--- config.mk ---
export PLATFORM = ihp-sg13g2
export DESIGN_NAME = pico_bus_decoder
export DESIGN_NICKNAME = d
export VERILOG_FILES = /design/src/rtl/pico_bus_decoder.sv
export SDC_FILE = /design/constraint.sdc
export NUM_CORES = 1
export LEC_CHECK = 0
export BUFFER_PORTS_ARGS = -buffer_cell sg13g2_buf_2
export CORE_MARGIN = 35
export CORE_UTILIZATION = 45
export CTS_BUF_LIST = sg13g2_buf_8 sg13g2_buf_16
export CTS_CLUSTER_DIAMETER = 80
export DETAILED_ROUTE_END_ITERATION = 6
export PLACE_DENSITY = 0.72
export SLEW_MARGIN = 20
export SYNTH_ARGS = -nofsm -noshare
export SYNTH_HDL_FRONTEND = slang
export SYNTH_SLANG_ARGS = --single-unit
--- constraint.sdc ---
create_clock -name clk -period 1.3 [get_ports clk]
set_clock_uncertainty 0.05 [all_clocks]
set_input_delay 0.065 -clock clk [delete_from_list [all_inputs] [get_ports clk]]
set_output_delay 0.065 -clock clk [all_outputs]
set_load 0.01 [all_outputs]
--- src/rtl/pico_bus_decoder.sv ---
// pico_bus_decoder
// Address decoder and response sequencer between the PicoRV32 native memory
// port and its slaves (on-chip RAM and the LED register). Each request is
// decoded once in IDLE. The slave choice and the request itself are held in
// registers, so the selects are glitch-free. A cycle budget bounds every
// access. Unmapped or hung accesses return ERR_DATA and raise a sticky bus
// error, so the core can never stall forever.

module pico_bus_decoder #(
    parameter logic [31:0] RAM_BASE  = 32'h0000_0000,
    parameter int          RAM_AW    = 14,
    parameter logic [31:0] LEDS_ADDR = 32'h1000_0000,
    parameter int          TIMEOUT   = 255,
    parameter logic [31:0] ERR_DATA  = 32'hDEAD_BEEF
) (
    input  logic        clk,
    input  logic        reset,
    input  logic        mem_valid,
    output logic        mem_ready,
    input  logic [31:0] mem_addr,
    input  logic [31:0] mem_wdata,
    input  logic [3:0]  mem_wstrb,
    output logic [31:0] mem_rdata,
    output logic        ram_sel,
    input  logic        ram_ready,
    input  logic [31:0] ram_rdata,
    output logic        leds_sel,
    input  logic        leds_ready,
    input  logic [31:0] leds_rdata,
    output logic        slv_we,
    output logic [31:0] slv_wdata,
    output logic [3:0]  slv_wstrb,
    input  logic        bus_err_clr,
    output logic        bus_err,
    output logic [31:0] err_addr
);

    typedef enum logic [1:0] {
        IDLE   = 2'd0,
        ACCESS = 2'd1,
        RESP   = 2'd2
    } state_t;

    typedef enum logic [1:0] {
        SLV_NONE = 2'd0,
        SLV_RAM  = 2'd1,
        SLV_LEDS = 2'd2
    } slave_t;

    localparam logic [15:0] TIMEOUT_W = 16'(TIMEOUT);

    state_t      state_q,     state_d;
    slave_t      slave_q,     slave_d;
    logic [31:0] reqAddr_q,   reqAddr_d;
    logic [31:0] reqWdata_q,  reqWdata_d;
    logic [3:0]  reqWstrb_q,  reqWstrb_d;
    logic [15:0] waitCnt_q,   waitCnt_d;
    logic [31:0] rdata_q,     rdata_d;
    logic        busErr_q,    busErr_d;
    logic [31:0] errAddr_q,   errAddr_d;

    logic        hitRam;
    logic        hitLeds;
    logic        slaveReady;
    logic [31:0] slaveRdata;
    logic        errSet;

    // Address decode of the live request. RAM is checked first, so an
    // overlapping LED address inside the RAM window resolves to RAM.
    always_comb begin
        hitRam  = (mem_addr[31:RAM_AW] == RAM_BASE[31:RAM_AW]);
        hitLeds = (mem_addr[31:2] == LEDS_ADDR[31:2]);
    end

    // Slave selects and write-side signals come only from registered state,
    // so they cannot glitch and they are never high outside ACCESS.
    always_comb begin
        ram_sel   = (state_q == ACCESS) && (slave_q == SLV_RAM);
        leds_sel  = (state_q == ACCESS) && (slave_q == SLV_LEDS);
        slv_we    = (state_q == ACCESS) && (reqWstrb_q != 4'b0000);
        slv_wdata = reqWdata_q;
        slv_wstrb = reqWstrb_q;
        mem_ready = (state_q == RESP);
        mem_rdata = rdata_q;
        bus_err   = busErr_q;
        err_addr  = errAddr_q;
    end

    // Return path from the currently selected slave. The ready of an
    // unselected slave never reaches the sequencer.
    always_comb begin
        slaveReady = 1'b0;
        slaveRdata = 32'h0;
        if (ram_sel) begin
            slaveReady = ram_ready;
            slaveRdata = ram_rdata;
        end else if (leds_sel) begin
            slaveReady = leds_ready;
            slaveRdata = leds_rdata;
        end
    end

    // Next-state and datapath logic for the IDLE -> ACCESS -> RESP sequence,
    // including the wait-cycle budget and the sticky error bookkeeping.
    always_comb begin
        state_d    = state_q;
        slave_d    = slave_q;
        reqAddr_d  = reqAddr_q;
        reqWdata_d = reqWdata_q;
        reqWstrb_d = reqWstrb_q;
        waitCnt_d  = waitCnt_q;
        rdata_d    = rdata_q;
        busErr_d   = busErr_q;
        errAddr_d  = errAddr_q;
        errSet     = 1'b0;

        if (bus_err_clr) begin
            busErr_d = 1'b0;
        end

        case (state_q)
            IDLE: begin
                if (mem_valid) begin
                    reqAddr_d  = mem_addr;
                    reqWdata_d = mem_wdata;
                    reqWstrb_d = mem_wstrb;
                    waitCnt_d  = 16'h0;
                    if (hitRam) begin
                        slave_d = SLV_RAM;
                        state_d = ACCESS;
                    end else if (hitLeds) begin
                        slave_d = SLV_LEDS;
                        state_d = ACCESS;
                    end else begin
                        slave_d   = SLV_NONE;
                        state_d   = RESP;
                        rdata_d   = ERR_DATA;
                        errSet    = 1'b1;
                        errAddr_d = mem_addr;
                    end
                end
            end

            ACCESS: begin
                if (slaveReady) begin
                    rdata_d = (reqWstrb_q != 4'b0000) ? 32'h0 : slaveRdata;
                    state_d = RESP;
                end else if (waitCnt_q == TIMEOUT_W) begin
                    rdata_d   = ERR_DATA;
                    errSet    = 1'b1;
                    errAddr_d = reqAddr_q;
                    state_d   = RESP;
                end else begin
                    waitCnt_d = waitCnt_q + 16'd1;
                end
            end

            RESP: begin
                slave_d = SLV_NONE;
                state_d = IDLE;
            end

            default: begin
                slave_d = SLV_NONE;
                state_d = IDLE;
            end
        endcase

        if (errSet) begin
            busErr_d = 1'b1;
        end
    end

    // State and datapath registers. Reset aborts any transaction in flight
    // without producing a response.
    always_ff @(posedge clk) begin
        if (reset) begin
            state_q    <= IDLE;
            slave_q    <= SLV_NONE;
            reqAddr_q  <= 32'h0;
            reqWdata_q <= 32'h0;
            reqWstrb_q <= 4'b0000;
            waitCnt_q  <= 16'h0;
            rdata_q    <= 32'h0;
            busErr_q   <= 1'b0;
            errAddr_q  <= 32'h0;
        end else begin
            state_q    <= state_d;
            slave_q    <= slave_d;
            reqAddr_q  <= reqAddr_d;
            reqWdata_q <= reqWdata_d;
            reqWstrb_q <= reqWstrb_d;
            waitCnt_q  <= waitCnt_d;
            rdata_q    <= rdata_d;
            busErr_q   <= busErr_d;
            errAddr_q  <= errAddr_d;
        end
    end

endmodule

==> metrics.md, run 1 <==
| Metric | Value |
|---|---|
| Setup CP Type | `reg2reg` |
| Register bit total from synthesis | `153` |
| Detailed-router iteration count before antenna repair | `5` |
| Simple-Gate Fraction of Synth Area | `22.1%` |
| Final hold violations | `0` |
| Inst Count DP | `1,399` |
| Most common cell on crit path | `buf_2` |
| Top post-synthesis cells by area | `dfrbpq_1, nand2_1, a21oi_1` |
| Min-delay worst type | `in2reg` |
| Worst-path fanout max | `5` |
| Area leader, netlist | `dfrbpq_1` |
| Worst-Margin Slew | `0.262 ns` |
| Iter 0 DRT Violations | `693` |
| Vias | `8,783` |
| Mux contribution to synthesized area | `4.26%` |
| Post-synth top area share | `51.8%` |
| Unique masters post-synth | `37` |
| Max Buffers Root-to-Sink | `3` |
| Peak VDD IR | `16,700 uV` |
| Die H | `249 um` |
| Setup crit start kind | `flop` |
| Status | `finished, violations left` |
| Family with the most delay on the worst path | `simple AND/OR/NAND/NOR gates` |
| DP HPWL | `32.6 mm` |
| Final setup viols | `25` |
| # fillers | `1,333` |
| Fmax | `730 MHz` |
| Slowest stage delay, CP | `0.20 ns` |
| Critical Path RT | `1.47 ns` |
| RD Place Congestion | `0.574` |
| Die Span X | `249 um` |
| Drt total wl | `45.5 mm` |
| Maxcap violations | `0` |
| Failing checks | `max-fanout violations, negative setup slack` |
| Full die area | `62,200 um^2` |
| CTS tree | `done` |
| Wirelength per Cell | `28.3 um` |
| Post-synthesis compound-gate area fraction | `14.7%` |
| Total GRT Usage | `9.33%` |
| R2R setup slack | `-0.07 ns` |
| Dominant synthesized flop cell | `dfrbpq_1` |
| Synthesized area per cell | `16.3 um^2` |
| Nature of the critical path endpoint | `flop` |
| Final cell count without fillers | `1,606` |
| Power per cell area | `588 nW/um^2` |
| Highest routed layer | `Metal5` |
| DRC Markers | `0` |
| Pin count of the biggest net entering global routing | `17` |
| Worst skew pair latency | `0.37 ns` |
| Antenna diodes | `0` |
| Critical-path cell list | `nor2b_2 > buf_2 > and2_2 > buf_1 > buf_2 > a22oi_1 > or2_1 > a221oi_1` |
| Worst Path Arrival | `1.54 ns` |
| Initial antenna violation count | `0` |
| Setup TNS Final | `-0.500 ns` |
| Final Critical Period | `1.37 ns` |
| Max-fanout violation count | `1` |
| PortBufs | `242` |
| First-pass GRT wire length | `65.5 mm` |
| Ratio of cells with drive above 1 in the final layout | `24.0%` |
| Layout Area Growth over Synthesis | `57.6%` |
| Antenna-violating nets left | `0` |
| Count of pins over their slew limit | `0` |
| Worst setup margin | `-0.0699 ns` |
| CTS Buf Count | `49` |
| Vias in the first global route | `8,859` |
| Core area | `31,100 um^2` |
| CTS sink count | `153` |
| Xor and xnor area share after synthesis | `0.501%` |
| Post-Syn Instances | `889` |
| Cell area after synthesis | `14,500 um^2` |
| # rows | `46` |
| Seq/Total Area, Yosys | `51.8%` |
| Leak | `724 nW` |
| Fin crit share | `105%` |
| Starting Density | `46.5%` |
| TAP cells | `0` |
| Ports | `243` |
| Routed wl Metal4 | `3.01 mm` |
| GRT Residual Overflow | `0` |
| CTS root buf | `buf_8` |
| Slowest CP cell | `dfrbpq_2` |
| RSZ-0062 raised after global routing | `true` |
| Relative slew slack | `89.6%` |
| Combinational family with the most area after synthesis | `simple AND/OR/NAND/NOR gates` |
| Via/cell ratio | `5.47` |
| Buf/Inv on CP | `3` |
| H-tree depth | `5` |
| DRT Metal2 WL | `24.0 mm` |
| Nets | `1,739` |
| Ys Warns | `1` |
| CTS clk-pin slew, worst paths | `0.02 ns` |
| Wire length on Metal3 | `18.4 mm` |
layout by cell type, fill, tap and decap left out, types with 18 or more instances in the layout:
cell type	instances
dlygate4sd3_1	135
nand3_1	31
o21ai_1	18
buf_2	282
buf_1	138
a22oi_1	32
dfrbpq_1	148
buf_8	50
nor2b_1	43
a221oi_1	27
mux2_1	34
inv_1	27
a21oi_1	116
buf_16	19
tiehi	153
or2_1	24
nand2_1	208
nor2_1	34
area by class of cell:
| class | count | area, um^2 | area share [%] |
|---|---|---|---|
| clock inverters | 7 | 38.1 | 0.167 |
| repair buffers | 587 | 6480 | 28.4 |
| tie cells | 153 | 1110 | 4.87 |
| inverters | 21 | 120 | 0.525 |
| flip-flops and latches | 153 | 7500 | 32.9 |
| multi-input cells | 636 | 6070 | 26.6 |
| clock buffers | 49 | 1500 | 6.59 |
per-layer routing:
layer | global-route usage [%] | vias up
Metal1 | - | 4432
Metal2 | 24.2 | 4021
Metal3 | 13.5 | 328
Metal4 | 0.899 | 2
Metal5 | 0 | -
power breakdown:
| group | internal, mW | total, mW | switching, mW |
|---|---|---|---|
| Clock | 3.66 | 5.32 | 1.66 |
| Sequential | 6.67 | 6.75 | 0.0831 |
| Combinational | 0.730 | 1.34 | 0.608 |
worst min-delay path: cells and delay by family:
kind | cells | cell delay (ns)
AOI/OAI and AO/OA | 1 | 0.05
and+or+nand+nor | 2 | 0.15
buffers and inverters | 2 | 0.18
what timing repair did:
action                     in CTS  in global routing
pin swaps                       6                 23
setup buffers                  10                  9
hold buffers                  135                  0
setup endpoints to repair      92                126
gates cloned                    0                  0
gates resized for setup        31                 55
hold endpoints to repair      111                  0
logic make-up (layout without fill, tap and decap cells):
kind of cell           Yosys count  in the layout
AND/OR/NAND/NOR                390            390
AO/OA/AOI/OAI                  207            207
flip-flops                     153            153
buffers and inverters           99            664
multiplexers                    34             34
XOR/XNOR                         5              5
other                            1            153
state kept, by name, summed over array words and instances (netlist names):
signal     cells
state_q        2
slv_wdata     32
bus_err        1
mem_rdata     32
reqAddr_q     32
err_addr      32
slave_q        2
slv_wstrb      4
waitCnt_q     16
synthesized netlist by cell type, types with 2 or more instances:
| cell | instances |
|---|---|
| a21o_1 | 10 |
| a21oi_1 | 118 |
| a21oi_2 | 2 |
| a221oi_1 | 27 |
| a22oi_1 | 32 |
| and2_1 | 11 |
| and3_1 | 2 |
| and4_1 | 4 |
| buf_1 | 51 |
| buf_16 | 2 |
| buf_2 | 9 |
| buf_4 | 9 |
| buf_8 | 7 |
| dfrbpq_1 | 153 |
| inv_1 | 20 |
| mux2_1 | 34 |
| nand2_1 | 210 |
| nand2b_1 | 5 |
| nand3_1 | 31 |
| nand3b_1 | 2 |
| nand4_1 | 5 |
| nor2_1 | 35 |
| nor2b_1 | 44 |
| nor3_1 | 2 |
| nor4_1 | 5 |
| o21ai_1 | 18 |
| or2_1 | 24 |
| or3_1 | 3 |
| or4_1 | 3 |
| xor2_1 | 4 |
worst paths after layout:
path	startpoint	cells after the start	endpoint
hold reg to reg	slv_wdata[31]	2	slv_wdata[31]
hold / removal	mem_valid	5	slave_q[0]
setup reg to reg	state_q[0]	8	mem_rdata[6]
setup / recovery	state_q[0]	8	mem_rdata[6]
metrics by stage:
step / utilization, % / hold slack, ns / instance area, um^2 / setup WS, ns / total power [mW]
finish: 73.3 / 0.0697 / 22800 / -0.0699 / 13.4
global route: 73.3 / 0.0762 / 22800 / -0.147 / 13.8
CTS: 72.2 / 0.0761 / 22500 / -0.00395 / 13.4
detailed placement: 59.5 / 0.192 / 18500 / -0.600 / 7.78
global placement: 59.4 / 0.186 / 18500 / -0.383 / 7.75
floorplan: - / 0.121 / 15600 / 0.0335 / 7.28
Power figures use the tool's default switching activity.
==> inputs of run 2 (changes only) <==
- CELL_PAD_IN_SITES_DETAIL_PLACEMENT: unset -> 1
- CELL_PAD_IN_SITES_GLOBAL_PLACEMENT: unset -> 2
- CORE_UTILIZATION: 45 -> 31
- PLACE_DENSITY: 0.72 -> 0.76
- REMOVE_ABC_BUFFERS: unset -> 1
- SLEW_MARGIN: 20 -> unset
==> run 2 against run 1 <==
The run still ends with max-fanout violations, negative setup slack unresolved. Worst setup slack lost 0.0088 ns. Clock-buffer cell count unchanged. Core utilization fell by 23 points. Final cell count stayed put. Via count decreased by 4.2%. Critical path depth did not move. Critical endpoint is now mem_rdata[3]. Highest routed layer unchanged.
==> metrics.md, run 2 (synthesized netlist as in run 1, its figures left out) <==
| Metric | Value |
|---|---|
| Vias in the first global route | `9,294 (+4.9%)` |
| Routed wl Metal4 | `780 um (-74%)` |
| Full die area | `81,900 um^2 (+32%)` |
| Worst-path fanout max | `8 (+3)` |
| Die H | `286 um (+15%)` |
| Power per cell area | `584 nW/um^2 (-0.57%)` |
| CTS clk-pin slew, worst paths | `0.03 ns (about the same)` |
| Nets | `1,738 (-0.058%)` |
| # rows | `56 (+22%)` |
| GRT Residual Overflow | `0 (unchanged)` |
| Nature of the critical path endpoint | `flop` |
| Worst skew pair latency | `0.37 ns (about the same)` |
| First-pass GRT wire length | `71.0 mm (+8.3%)` |
| Antenna-violating nets left | `0 (unchanged)` |
| Min-delay worst type | `in2reg` |
| Setup crit start kind | `flop` |
| Relative slew slack | `90.7% (+1.1 points)` |
| Max-fanout violation count | `1 (unchanged)` |
| Critical-path cell list | `nor2b_2 > buf_4 > nand2_2 > inv_4 > buf_4 > a22oi_1 > or2_1 > a221oi_1` |
| Critical Path RT | `1.48 ns (about the same)` |
| Drt total wl | `49.0 mm (+7.8%)` |
| Worst-Margin Slew | `0.233 ns (-0.0281 ns)` |
| Pin count of the biggest net entering global routing | `17 (unchanged)` |
| Commonest non-fill, non-tap cell in the layout | `buf_2` |
| # fillers | `3,150 (+140%)` |
| DRC Markers | `0 (unchanged)` |
| Tot Pwr | `13.5 mW (+0.47%)` |
| Leak | `1440 nW (+99%)` |
| CTS root buf | `buf_8` |
| Fin crit share | `106% (+0.68 points)` |
| Detailed-router iteration count before antenna repair | `5 (unchanged)` |
| Core area | `45,700 um^2 (+47%)` |
| Slowest CP cell | `dfrbpq_1` |
| Fmax | `725 MHz (-0.64%)` |
| Failing checks | `max-fanout violations, negative setup slack` |
| Most common cell on crit path | `buf_4` |
| Slowest stage delay, CP | `0.23 ns (+0.03 ns)` |
| RSZ-0062 raised after global routing | `true` |
| Setup CP Type | `reg2reg` |
| Die Span X | `286 um (+15%)` |
| PortBufs | `242 (unchanged)` |
| Worst setup margin | `-0.0788 ns (-0.00885 ns)` |
| Ratio of cells with drive above 1 in the final layout | `25.2% (+1.2 points)` |
| Total GRT Usage | `7.71% (-1.6 points)` |
| Wire length on Metal3 | `23.3 mm (+26%)` |
| Final setup viols | `72 (+190%)` |
| Final Critical Period | `1.38 ns (+0.00885 ns)` |
| CTS tree | `done` |
| Wirelength per Cell | `30.5 um (+7.8%)` |
| CTS sink count | `153 (unchanged)` |
| Initial antenna violation count | `1 (+1)` |
| Max Buffers Root-to-Sink | `3 (unchanged)` |
| TAP cells | `0 (unchanged)` |
| Layout Area Growth over Synthesis | `59.3%` |
| DRT Metal2 WL | `24.9 mm (+3.7%)` |
| Worst Path Arrival | `1.55 ns (about the same)` |
| Ports | `243 (unchanged)` |
| DP HPWL | `36.2 mm (+11%)` |
| Vias | `8,415 (-4.2%)` |
| RD Place Congestion | `0.599 (+4.4%)` |
| Maxcap violations | `0 (unchanged)` |
| Peak VDD IR | `15,400 uV (-7.6%)` |
| Commonest non-fill, non-tap cells in the layout | `buf_2, nand2_1, tiehi` |
| Count of pins over their slew limit | `0 (unchanged)` |
| Starting Density | `31.7% (-15 points)` |
| CTS Buf Count | `49 (unchanged)` |
| Via/cell ratio | `5.24 (-4.2%)` |
| Status | `finished, violations left` |
| Final hold violations | `0 (unchanged)` |
| Iter 0 DRT Violations | `410 (-41%)` |
| H-tree depth | `5 (unchanged)` |
| Pre-CTS setup slack | `-0.209 ns (+0.391 ns)` |
==> run 2: cell count changes in the layout (fill, tap and decap cells not counted), moves of 2 or more <==
cell / previous run / this run
dfrbpq_1: 148 / 151
dfrbpq_2: 5 / 2
buf_4: 12 / 10
buf_8: 50 / 60
nor2_1: 34 / 21
buf_1: 138 / 127
nor2_2: 2 / 15
==> run 2: routing by layer <==
layer | share of wire [%] | vias up | track usage (%)
Metal4 | 1.6 | 2 | 0.141
Metal2 | 51 | 3882 | 18.0
Metal5 | 0.049 | - | 0
Metal3 | 48 | 95 | 13.2
Metal1 | - | 4436 | -
==> run 2: area by class of cell <==
cell class	instances	area [um^2]	area share, %
diodes	1	5.44	0.0236
clock buffers	49	1500	6.52
clock inverters	7	38.1	0.165
inverters	21	120	0.519
multi-input cells	636	6120	26.5
flip-flops and latches	153	7500	32.5
tie cells	153	1110	4.82
repair buffers	586	6660	28.9
==> run 2: worst max-delay path: cells and delay by family (launching register included) <==
| kind | cells | cell delay (ns) |
|---|---|---|
| simple gates | 3 | 0.38 |
| buf+inv | 3 | 0.33 |
| flops | 1 | 0.23 |
| compound gates | 2 | 0.23 |
==> run 2: stage by stage <==
| step | util, % | TNS [ns] | std cells | instance area [um^2] | hold slack (ns) |
|---|---|---|---|---|---|
| 4_1_cts | 50.0 | -2.34 | 1601 | 22800 | 0.0505 |
| 3_3_place_gp | 41.0 | -6.42 | 1398 | 18700 | 0.185 |
| 3_5_place_dp | 41.0 | -9.05 | 1398 | 18700 | 0.190 |
| 2_1_floorplan | - | -125.26 | 963 | 14700 | 0.0677 |
| 5_1_grt | 50.4 | -10.31 | 1606 | 23100 | 0.0862 |
| 6_report | 50.4 | -2.52 | 1606 | 23100 | 0.0733 |
==> run 2: path summary, 6_finish.rpt <==
kind	startpoint	endpoint	slack, ns	depth (start not counted)
max	state_q[0]	mem_rdata[3]	-0.08	8
min	mem_addr[28]	slave_q[1]	0.07	6
max reg2reg	state_q[0]	mem_rdata[3]	-0.08	8
min reg2reg	reqAddr_q[30]	reqAddr_q[30]	0.24	2
==> run 2: report_power, final <==
group / total [mW] / switching (mW) / internal (mW)
registers: 6.75 / 0.0868 / 6.67
logic: 1.37 / 0.616 / 0.754
clock network: 5.35 / 1.68 / 3.66
==> run 2: what timing repair did <==
item / in CTS / in global routing
resized for setup: 32 / 35
endpoints found under the setup margin: 87 / 128
hold buffers: 136 / 0
setup buffers: 12 / 4
hold endpoints to repair: 115 / 0
pin swaps: 7 / 26
==> inputs of run 3 (changes only) <==
- ABC_AREA: unset -> 1
- CORE_UTILIZATION: 31 -> 30
==> run 3 against run 2 <==
Total power up 9.2%. Fmax down 2.4%. Via count down 0.96%. Synthesized cell count up 1.3%. Critical path type unchanged. Critical path depth up 4. Hold slack better by 0.021 ns. The flow still finishes with violations (max-fanout violations, negative setup slack). Core utilization up 0.31 points. Die area down 0.47%. Clock-buffer cell count unchanged. First-iteration DRC count down 21%. Sequential share of layout area about the same.
==> metrics.md, run 3 <==
| Metric | Value |
|---|---|
| Final Instance Area | `23,100 um^2 (+0.17%)` |
| Critical path launch point | `state_q[0]` |
| Final setup viols | `66 (-8.3%)` |
| Ports | `243 (unchanged)` |
| Vias | `8,334 (-0.96%)` |
| PortBufs | `242 (unchanged)` |
| Worst-path fanout max | `8 (unchanged)` |
| Final cell count without fillers | `1,639 (+2.1%)` |
| CTS sink count | `153 (unchanged)` |
| Critical-path cell list | `inv_2 > nor2_2 > nand3_1 > nand3_1 > nor2_2 > buf_1 > or2_1 > a21oi_2 > buf_2 > buf_8 > nand4_1 > nand2_1` |
| Status | `finished, violations left` |
| Vias in the first global route | `9,014 (-3.0%)` |
| Ys Warns | `1 (unchanged)` |
| Setup TNS Final | `-2.09 ns (+0.424 ns)` |
| CTS clk-pin slew, worst paths | `0.03 ns (about the same)` |
| Min-delay worst type | `in2reg` |
| Routed wl Metal4 | `1.59 mm (+100%)` |
| Die H | `285 um (-0.24%)` |
| Layout Area Growth over Synthesis | `65.9%` |
| Wire length on Metal3 | `19.0 mm (-18%)` |
| Pre-CTS setup slack | `-0.173 ns (+0.0357 ns)` |
| Nature of the critical path endpoint | `flop` |
| Worst min-delay path startpoint | `mem_addr[17]` |
| Iter 0 DRT Violations | `322 (-21%)` |
| Worst skew pair latency | `0.37 ns (about the same)` |
| DRC Markers | `0 (unchanged)` |
| Fin crit share | `109% (+2.6 points)` |
| Area post-placement | `18,200 um^2 (-2.8%)` |
| H-tree depth | `5 (unchanged)` |
| Post-synth top area share | `53.8% (+2.1 points)` |
| Maxcap violations | `0 (unchanged)` |
| RSZ-0062 raised after global routing | `true` |
| Final Critical Period | `1.41 ns (+0.0342 ns)` |
| CTS tree | `done` |
| Register bit total from synthesis | `153 (unchanged)` |
| # fillers | `3,196 (+1.5%)` |
| Peak VDD IR | `9590 uV (-38%)` |
| Ratio of cells with drive above 1 in the final layout | `30.4% (+5.2 points)` |
| Pin count of the biggest net entering global routing | `17 (unchanged)` |
| RD Place Congestion | `0.571 (-4.7%)` |
| Worst-Margin Slew | `0.203 ns (-0.0305 ns)` |
| # rows | `56 (unchanged)` |
| Relative slew slack | `91.9% (+1.2 points)` |
| Commonest non-fill, non-tap cells in the layout | `buf_2, tiehi, dfrbpq_1` |
| Cells on Worst Hold Path | `6 (unchanged)` |
| Starting Density | `30.6% (-1.1 points)` |
| DRT Metal2 WL | `24.9 mm (+0.22%)` |
| Synthesized area per cell | `15.5 um^2 (-5.1%)` |
| Final hold violations | `0 (unchanged)` |
| Critical R2R Launch | `state_q[0]` |
| Area leader, netlist | `dfrbpq_1` |
| Worst setup margin | `-0.113 ns (-0.0342 ns)` |
| FF-to-FF path depth | `12 (+4)` |
| Seq/Total Area, Yosys | `53.8% (+2.1 points)` |
| Max Buffers Root-to-Sink | `3 (unchanged)` |
| TAP cells | `0 (unchanged)` |
| Cell area after synthesis | `13,900 um^2 (-3.8%)` |
| Wirelength per Cell | `27.8 um (-8.9%)` |
| Top post-synthesis cells by area | `dfrbpq_1, o21ai_1, a21oi_1` |
| CTS Buf Count | `49 (unchanged)` |
| Detailed-router iteration count before antenna repair | `4 (-1)` |
| Setup CP Type | `reg2reg` |
| Initial antenna violation count | `0 (-1)` |
| Max-fanout violation count | `1 (unchanged)` |
| Leak | `1420 nW (-1.6%)` |
| Power per cell area | `637 nW/um^2 (+9.0%)` |
| FF-to-FF End | `mem_rdata[8]` |
| Core area | `45,500 um^2 (-0.44%)` |
| Slowest stage delay, CP | `0.19 ns (-0.04 ns)` |
| Slowest CP cell | `dfrbpq_2` |
| Count of pins over their slew limit | `0 (unchanged)` |
| Hold Crit Endpoint | `slave_q[0]` |
| Failing checks | `max-fanout violations, negative setup slack` |
| Finished Core Util | `50.7% (+0.31 points)` |
| Die Span X | `285 um (-0.24%)` |
| DP HPWL | `33.2 mm (-8.1%)` |
| Post-Syn Instances | `901 (+1.3%)` |
| Fmax | `708 MHz (-2.4%)` |
| Antenna diodes | `0 (-1)` |
| First-pass GRT wire length | `66.3 mm (-6.5%)` |
| Most frequent cell after synthesis | `dfrbpq_1` |
| Drt total wl | `45.6 mm (-7.0%)` |
| Synth cell count leaders | `dfrbpq_1, inv_1, o21ai_1, a21oi_1, nor2_1` |
| Setup crit start kind | `flop` |
| CTS root buf | `buf_8` |
| Full die area | `81,500 um^2 (-0.47%)` |
| R2R setup slack | `-0.11 ns (-0.03 ns)` |
| Antenna-violating nets left | `0 (unchanged)` |
| GRT Residual Overflow | `0 (unchanged)` |
| Inst Count DP | `1,423 (+1.8%)` |
| Nets | `1,772 (+2.0%)` |
| Total GRT Usage | `7.17% (-0.54 points)` |
| Via/cell ratio | `5.08 (-3.0%)` |
| Worst Path Arrival | `1.61 ns (+0.06 ns)` |
| Commonest non-fill, non-tap cell in the layout | `buf_2` |
| Critical Path RT | `1.50 ns (+0.02 ns)` |
| Unique masters post-synth | `28 (-24%)` |
| Dominant synthesized flop cell | `dfrbpq_1` |
run 3: through the flow:
stage	power [mW]	hold WS, ns
2_1_floorplan	7.91	0.0677
3_3_place_gp	8.78	0.222
3_5_place_dp	8.82	0.226
4_1_cts	14.7	0.0827
5_1_grt	15.3	0.115
6_report	14.7	0.0948
run 3: cell families after synthesis:
logic type / after synthesis / synth area share, %
buffers and inverters: 181 / 9.18
other: 1 / 0.0521
flip-flops: 153 / 53.8
AO/OA/AOI/OAI: 277 / 19.4
AND/OR/NAND/NOR: 289 / 17.5
run 3: power breakdown:
| part | switching, mW | internal [mW] |
|---|---|---|
| clock | 1.68 | 3.66 |
| combinational | 1.11 | 1.16 |
| sequential | 0.149 | 6.95 |
| total | 2.94 | 11.8 |
run 3: layout make-up:
type | instances | area (um^2) | area share [%]
clock buffers | 49 | 1500 | 6.51
clock inverters | 7 | 38.1 | 0.165
inverters | 117 | 660 | 2.86
multi-input cells | 566 | 5460 | 23.6
flip-flops and latches | 153 | 7510 | 32.5
tie cells | 153 | 1110 | 4.81
repair buffers | 594 | 6820 | 29.5
run 3: worst max-delay path by stage:
| stage | endpoint |
|---|---|
| 3_5_place_dp | mem_rdata[20] |
| 3_3_place_gp | mem_rdata[6] |
| 6_report | mem_rdata[8] |
| 4_1_cts | slv_we |
| 2_1_floorplan | err_addr[0] |
| 5_1_grt | mem_rdata[8] |
run 3: critical path: cells and delay by family, from the launching register on:
| family | cells | cell delay (ns) |
|---|---|---|
| flops | 1 | 0.19 |
| simple gates | 7 | 0.69 |
| compound gates | 1 | 0.08 |
| buf+inv | 4 | 0.27 |
run 3: layer usage:
layer / vias to the layer above / global-route usage, % / part of all wire, %
Metal4: 0 / 0.534 / 3.5
Metal3: 153 / 10.9 / 42
Metal5: - / 0 / 0
Metal2: 3759 / 18.0 / 55
Metal1: 4422 / - / -
run 3: what timing repair did:
action                     CTS  global route
setup buffers               20            10
setup endpoints to repair  139           141
resized for setup           87            78
hold buffers               135             0
pin swaps                   15            26
hold endpoints to repair   115             0
